### config.mk
export PLATFORM = ihp-sg13g2
export DESIGN_NAME = bus_transfer_sequencer
export DESIGN_NICKNAME = d
export VERILOG_FILES = /design/src/rtl/bus_transfer_sequencer.sv
export SDC_FILE = /design/constraint.sdc
export NUM_CORES = 1
export LEC_CHECK = 0
export BUFFER_PORTS_ARGS = -buffer_cell sg13g2_buf_2
export CAP_MARGIN = 20
export CORE_ASPECT_RATIO = 1.4
export CORE_MARGIN = 22
export CORE_UTILIZATION = 45
export CTS_CLUSTER_DIAMETER = 120
export DETAILED_ROUTE_END_ITERATION = 6
export PLACE_DENSITY = 0.79
export SYNTH_ARGS = -nofsm -noshare
export SYNTH_HDL_FRONTEND = slang
export SYNTH_SLANG_ARGS = --single-unit
export TNS_END_PERCENT = 1
### constraint.sdc
create_clock -name clk -period 1.6 [get_ports clk]
set_input_delay 0.32 -clock clk [delete_from_list [all_inputs] [get_ports clk]]
set_output_delay 0.32 -clock clk [all_outputs]
set_load 0.05 [all_outputs]
### src/rtl/bus_transfer_sequencer.sv
// Queues register-to-register move requests and issues one one-hot bus drive plus its load mask per cycle.
// Latency: a request accepted at edge E into an empty queue drives src_out/dst_in from E+1 to E+2.
// Backpressure: req_ready drops when the queue holds DEPTH entries; hold stalls issue but not accepts.
module bus_transfer_sequencer #(
  parameter int DEPTH = 4
) (
  input  logic        clk,
  input  logic        clr,
  input  logic        req_valid,
  output logic        req_ready,
  input  logic [4:0]  req_src,
  input  logic [23:0] req_dst,
  input  logic        hold,
  output logic [23:0] src_out,
  output logic [23:0] dst_in,
  output logic        xfer,
  output logic        err,
  output logic        busy
);

  localparam int AW = $clog2(DEPTH);
  localparam int CW = AW + 1;
  localparam logic [CW-1:0] FULL_CNT = CW'(DEPTH);

  typedef struct packed {
    logic [4:0]  src;
    logic [23:0] dst;
  } entry_t;

  entry_t          mem_q [DEPTH];
  entry_t          head;
  logic [AW-1:0]   wr_ptr_q, wr_ptr_d;
  logic [AW-1:0]   rd_ptr_q, rd_ptr_d;
  logic [CW-1:0]   count_q, count_d;
  logic [23:0]     src_out_q, src_out_d;
  logic [23:0]     dst_in_q, dst_in_d;
  logic            xfer_q, xfer_d;
  logic            err_q, err_d;

  logic accept;
  logic req_ok;
  logic push;
  logic pop;

  assign req_ready = (count_q != FULL_CNT);
  assign accept    = req_valid && req_ready;
  // Source codes 24..31 name nothing on the bus, and an empty mask loads nothing.
  assign req_ok    = (req_src < 5'd24) && (req_dst != 24'd0);
  assign push      = accept && req_ok;
  // Pop decision uses the pre-edge count, so an entry pushed this edge issues next edge at the earliest.
  assign pop       = !hold && (count_q != '0);
  assign head      = mem_q[rd_ptr_q];

  assign src_out = src_out_q;
  assign dst_in  = dst_in_q;
  assign xfer    = xfer_q;
  assign err     = err_q;
  assign busy    = (count_q != '0) || xfer_q;

  // Next-state for pointers, occupancy and the single-cycle issue registers.
  always_comb begin
    wr_ptr_d  = wr_ptr_q;
    rd_ptr_d  = rd_ptr_q;
    count_d   = count_q;
    src_out_d = 24'd0;
    dst_in_d  = 24'd0;
    xfer_d    = 1'b0;
    err_d     = accept && !req_ok;
    if (push) begin
      wr_ptr_d = wr_ptr_q + AW'(1);
    end
    if (pop) begin
      rd_ptr_d  = rd_ptr_q + AW'(1);
      src_out_d = 24'd1 << head.src;
      dst_in_d  = head.dst;
      xfer_d    = 1'b1;
    end
    case ({push, pop})
      2'b10:   count_d = count_q + CW'(1);
      2'b01:   count_d = count_q - CW'(1);
      default: count_d = count_q;
    endcase
  end

  // Control state and issue registers; reset truncates any active transfer immediately.
  always_ff @(posedge clk or posedge clr) begin
    if (clr) begin
      wr_ptr_q  <= '0;
      rd_ptr_q  <= '0;
      count_q   <= '0;
      src_out_q <= 24'd0;
      dst_in_q  <= 24'd0;
      xfer_q    <= 1'b0;
      err_q     <= 1'b0;
    end else begin
      wr_ptr_q  <= wr_ptr_d;
      rd_ptr_q  <= rd_ptr_d;
      count_q   <= count_d;
      src_out_q <= src_out_d;
      dst_in_q  <= dst_in_d;
      xfer_q    <= xfer_d;
      err_q     <= err_d;
    end
  end

  // Queue storage; contents are qualified by count, so it needs no reset.
  always_ff @(posedge clk) begin
    if (push) begin
      mem_q[wr_ptr_q] <= '{src: req_src, dst: req_dst};
    end
  end

endmodule

* After elaboration in Yosys (flattened, before gate mapping)
Memory sizes are Yosys's and may differ from the RTL's.
Index checks and enable logic that the tools add are counted.
** Word-level totals
- Bits in registers :: 57
- Word-level logic and storage cells :: 34
- Memories kept :: 1
- Output and inout port bits :: 52
- Input bits :: 33
- Memory bits (writable) :: 116
** Memory list
- mem_q :: depth 4, bits a word 29, read ports 1, clocked after memory_dff 0, wr ports 1, RTL line 30 : entry_t mem_q [DEPTH];
** Operators by class
- Shift operators :: 1
- Equality and inequality tests :: 3
- Add/sub/neg operators :: 4
- Magnitude comparators :: 1
- Muxes and demuxes :: 6
- Reductions and logical operators :: 11
** Operators with widths (count)
- two-way mux 24 bit :: 2
- nonzero test 24 bit :: 1
- << shifter 1 x 5 -> 24 bit, first input constant :: 1
- one-hot mux 3 bit (2 select lines) :: 1
- logical AND 1 bit :: 5
- < comparator 5 bit, second input constant :: 1
- adder 2 x 1 -> 2 bit, second input constant :: 2
- adder 3 x 1 -> 3 bit, second input constant :: 1
- two-way mux 1 bit :: 3
- inequality test 3 bit, second input constant :: 1
- nonzero test 3 bit :: 1
- subtractor 3 x 1 -> 3 bit, second input constant :: 1
- equality test 2 x 1 -> 1 bit, second input constant :: 1
- equality test 2 bit, second input constant :: 1
- zero test 1 bit :: 2
- nonzero test 2 bit :: 1
- logical OR 1 bit :: 1

* Longest topological paths before layout
- Depth after elaboration :: 5
- Mapped depth :: 9
- Gate-level depth less buffers :: 5

* Least setup slack after synthesis
No wires, ideal clock.
- Kind :: input to register
- From :: in req_dst[0]
- To :: mem mem_q[0][18] in the netlist's numbering
- Data arrival time :: 1.290 ns
- Buffers on the path :: 3
- Data required time :: 1.478 ns
- Setup time :: 0.122 ns
- Setup slack :: 0.188 ns
- Cell stages on the path :: 8
- Path through :: nor4_2 > nand4_1 > o21ai_1 > buf_4 > nand3b_1 > buf_8 > buf_16 > mux2_1
** Between the ends
- Longest elaborated chain between the ends :: 5
** Ends and longest elaborated chain
- from (decl) :: RTL line 12 : input logic [23:0] req_dst,
- nonzero test 24 bit :: RTL line 48 : assign req_ok = (req_src < 5'd24) && (req_dst != 24'd0);
- logical AND 1 bit :: RTL line 48
- logical AND 1 bit :: RTL line 49 : assign push = accept && req_ok;
- two-way mux 1 bit :: RTL line 108 : if (push) begin
- two-way mux 1 bit (implied by the code) :: RTL line 109 : mem_q[wr_ptr_q] <= '{src: req_src, dst: req_dst};
- to (decl) :: RTL line 30
No other way between the ends.

* Worst setup path after layout
- From :: reg count_q[1]
- To :: mem mem_q[2][7] in the netlist's numbering
** Between the ends
- Longest elaborated chain between the ends :: 5
** Ends and longest elaborated chain
- from (decl) :: RTL line 34 : logic [CW-1:0] count_q, count_d;
- from (signal assigned) :: RTL line 98 : count_q <= count_d;
- inequality test 3 bit :: RTL line 45 : assign req_ready = (count_q != FULL_CNT);
- logical AND 1 bit :: RTL line 46 : assign accept = req_valid && req_ready;
- logical AND 1 bit :: RTL line 49
- two-way mux 1 bit :: RTL line 108
- two-way mux 1 bit (implied by the code) :: RTL line 109
No other way between the ends.

==> qor.yml <==
outcome: "finished with violations"
violations: "max-fanout violations"
finalWeightedCongestion: 0.563
seqPwrFrac: 0.512
wire_per_inst_um: 30.6
cts_buffers: 49
coreArea_mm2: 0.0288
rsz0062_at_grt: "true"
p_leak_nw: 896
comb_power_share: 0.239
worst_setup_path_end_kind: "flip-flop"
cts.sinks: 173
hold_buffers: 0
antenna_found_initial: 0
vias: 4299
skew_ns: 0.00625
ant_nets: 0
start_util: 0.453
dieArea_mm2: 0.0462
whs_ns: 0.141
syn_avg_cell_area_um2: 28.8
taps: 0
peakVddDrop_uv: 12300
yosysTopAreaCell: "dfrbpq_1"
overflow: 0
diodes: 0
finalWorstSetupSlack_ns: 0.0608
drv_fanout: 1
h-tree-depth: 5
setup_viol: 0
area_growth_pct: 26.7
cts-root-buf: "buf_8"
io_pins: 85
vias_per_cell: 5.74
grt_max_degree: 17
nNetsFinal: 771
worst-path-max-fanout: 7
drt_first_pass_iters: 4
cts_tree: "built"
drc_errors: 0
clock_latency_ns: 0.37
synth.yosys.seq_area_share: 0.648
final_layout_size_suffix_gt1_frac: 0.220
fin_total_pwr_mw: 17.6
synth.distinct_cells: 30
fmax_mhz: 650
grt_pass1_vias: 4793
die_height_um: 246
worst_pin_slew_ns: 0.452
pre_cts_slack_ns: -0.0848
clk_pin_slew_ns: 0.03
drv_cap: 0
rows: 53
finalCritPeriodShare: 0.962
switching_share: 0.221
tns_ns: 0
drt_iter0_drc: 200
synthTopCellsByArea: "dfrbpq_1, mux2_1, mux4_1"
die_w_um: 188
synth_cells: 454
track_usage: 0.0678
clkPwrFrac: 0.248
p_int_mw: 13.7
hp-class: "in -> reg"
netlist_area_mm2: 0.0131
synth_warnings: 1
numPortBuffers: 84
switchingPower_mw: 3.89
drt_wl_total_um: 22900
relSlewSlack: 0.820
hpwl_um: 17200
ys_seq_elements: 173
required_ns: 1.84
synth_top_cell_area_share: 0.648
grt_pass1_wl_um: 35400
worstPathArrival_ns: 1.78
powerDensity_mw_per_mm2: 1060
slew_viol_final: 0
cts_buffer_depth: 3
worstSetupPathType: "reg -> reg"
min_period_ns: 1.54
start_kind: "flip-flop"
hold_violations: 0
## metal layers
| metal | global-route usage | routed length, µm | share of wire | vias up |
|---|---|---|---|---|
| Metal5 | 0 | 0 | 0 | - |
| Metal4 | 0 | 465 | 0.020 | 0 |
| Metal3 | 0.0977 | 9270 | 0.40 | 57 |
| Metal2 | 0.183 | 13200 | 0.58 | 1984 |
| Metal1 | - | - | - | 2258 |
## synth_stat cells, drive strengths merged
master    n
dfrbpq  173
mux2    117
nor2     31
mux4     29
and2     26
buf      26
nand2     7
inv       6
nor3      6
nor4      6
nand2b    4
nand3     3
nand4     3
o21ai     3
xor2      3
a221oi    2
nand3b    2
xnor2     2
a22oi     1
and4      1
nor2b     1
or2       1
tiehi     1
## placed cells by master (no fill, tap or decap), types with 9 or more instances in the layout
cell and n:
dfrbpq_1 173, buf_1 36, buf_2 92, inv_1 18, buf_8 38, mux4_1 29, mux2_1 117, and2_1 26
buf_4 9, nor2_1 31, buf_16 18, tiehi 116
## registers in the layout, summed over array words and instances (netlist names)
signal,cells
mem_q,116
err,1
dst_in,24
src_out,24
count_q,3
wr_ptr_q,2
xfer,1
rd_ptr_q,2
## layout make-up
| type | count | area, µm² |
|---|---|---|
| Clock buffer | 49 | 1500 |
| Tie cell | 116 | 842 |
| Multi-Input combinational cell | 248 | 4220 |
| Inverter | 6 | 34.5 |
| Fill cell | 1425 | 12300 |
| Sequential cell | 173 | 8480 |
| Timing Repair Buffer | 144 | 1440 |
| Clock inverter | 13 | 70.8 |
## per-stage QoR
step           cell area, µm²  utilization  cells
3_3_place_gp            15000        0.519    686
2_1_floorplan           13900            -    569
4_1_cts                 16600        0.574    748
6_report                16600        0.575    749
5_1_grt                 16600        0.575    749
3_5_place_dp            15000        0.519    686
## cells by family (layout without fill, tap and decap cells)
logic type	after synthesis	after routing	share of synthesized area
AOI/OAI and AO/OA	6	6	0.00513
xor gates and xnor gates	5	5	0.00555
buffers and inverters	32	212	0.0291
DFF	173	173	0.648
muxes	146	146	0.247
other	1	116	0.000555
and+or+nand+nor	91	91	0.0650
## worst paths after layout
path / start / to / slack (ns) / depth (start not counted)
max in group asynchronous: clr / src_out[2] / 0.79 / 4
max reg2reg: count_q[1] / mem_q[2][7] / 0.06 / 7
max: count_q[1] / mem_q[2][7] / 0.06 / 7
min: req_valid / err / 0.14 / 3
min reg2reg: mem_q[1][12] / mem_q[1][12] / 0.32 / 1
min in group asynchronous: clr / rd_ptr_q[1] / 0.37 / 2
## power groups by stage
| stage | sequential (mW) | combinational [mW] | clock (mW) |
|---|---|---|---|
| floorplan | 9.23 | 2.93 | 0 |
| global placement | 8.99 | 4.08 | 0 |
| detailed placement | 9.08 | 4.18 | 0 |
| CTS | 9.03 | 4.23 | 4.42 |
| global route | 9.15 | 4.51 | 4.61 |
| finish | 9.02 | 4.22 | 4.37 |
## timing repair
item | in CTS | in global routing
setup buffers | 0 | 1
resized for setup | 0 | 1
endpoints found under the setup margin | 0 | 85
## critical path, cell delays in order, from the launching register on
cell and delay, ns:
dfrbpq_1 0.24, nor2_1 0.07, a221oi_1 0.19, o21ai_1 0.13, buf_2 0.16, nor3_2 0.22, buf_4 0.22, mux2_1 0.19
No activity file was read; power rests on OpenSTA's default activity.
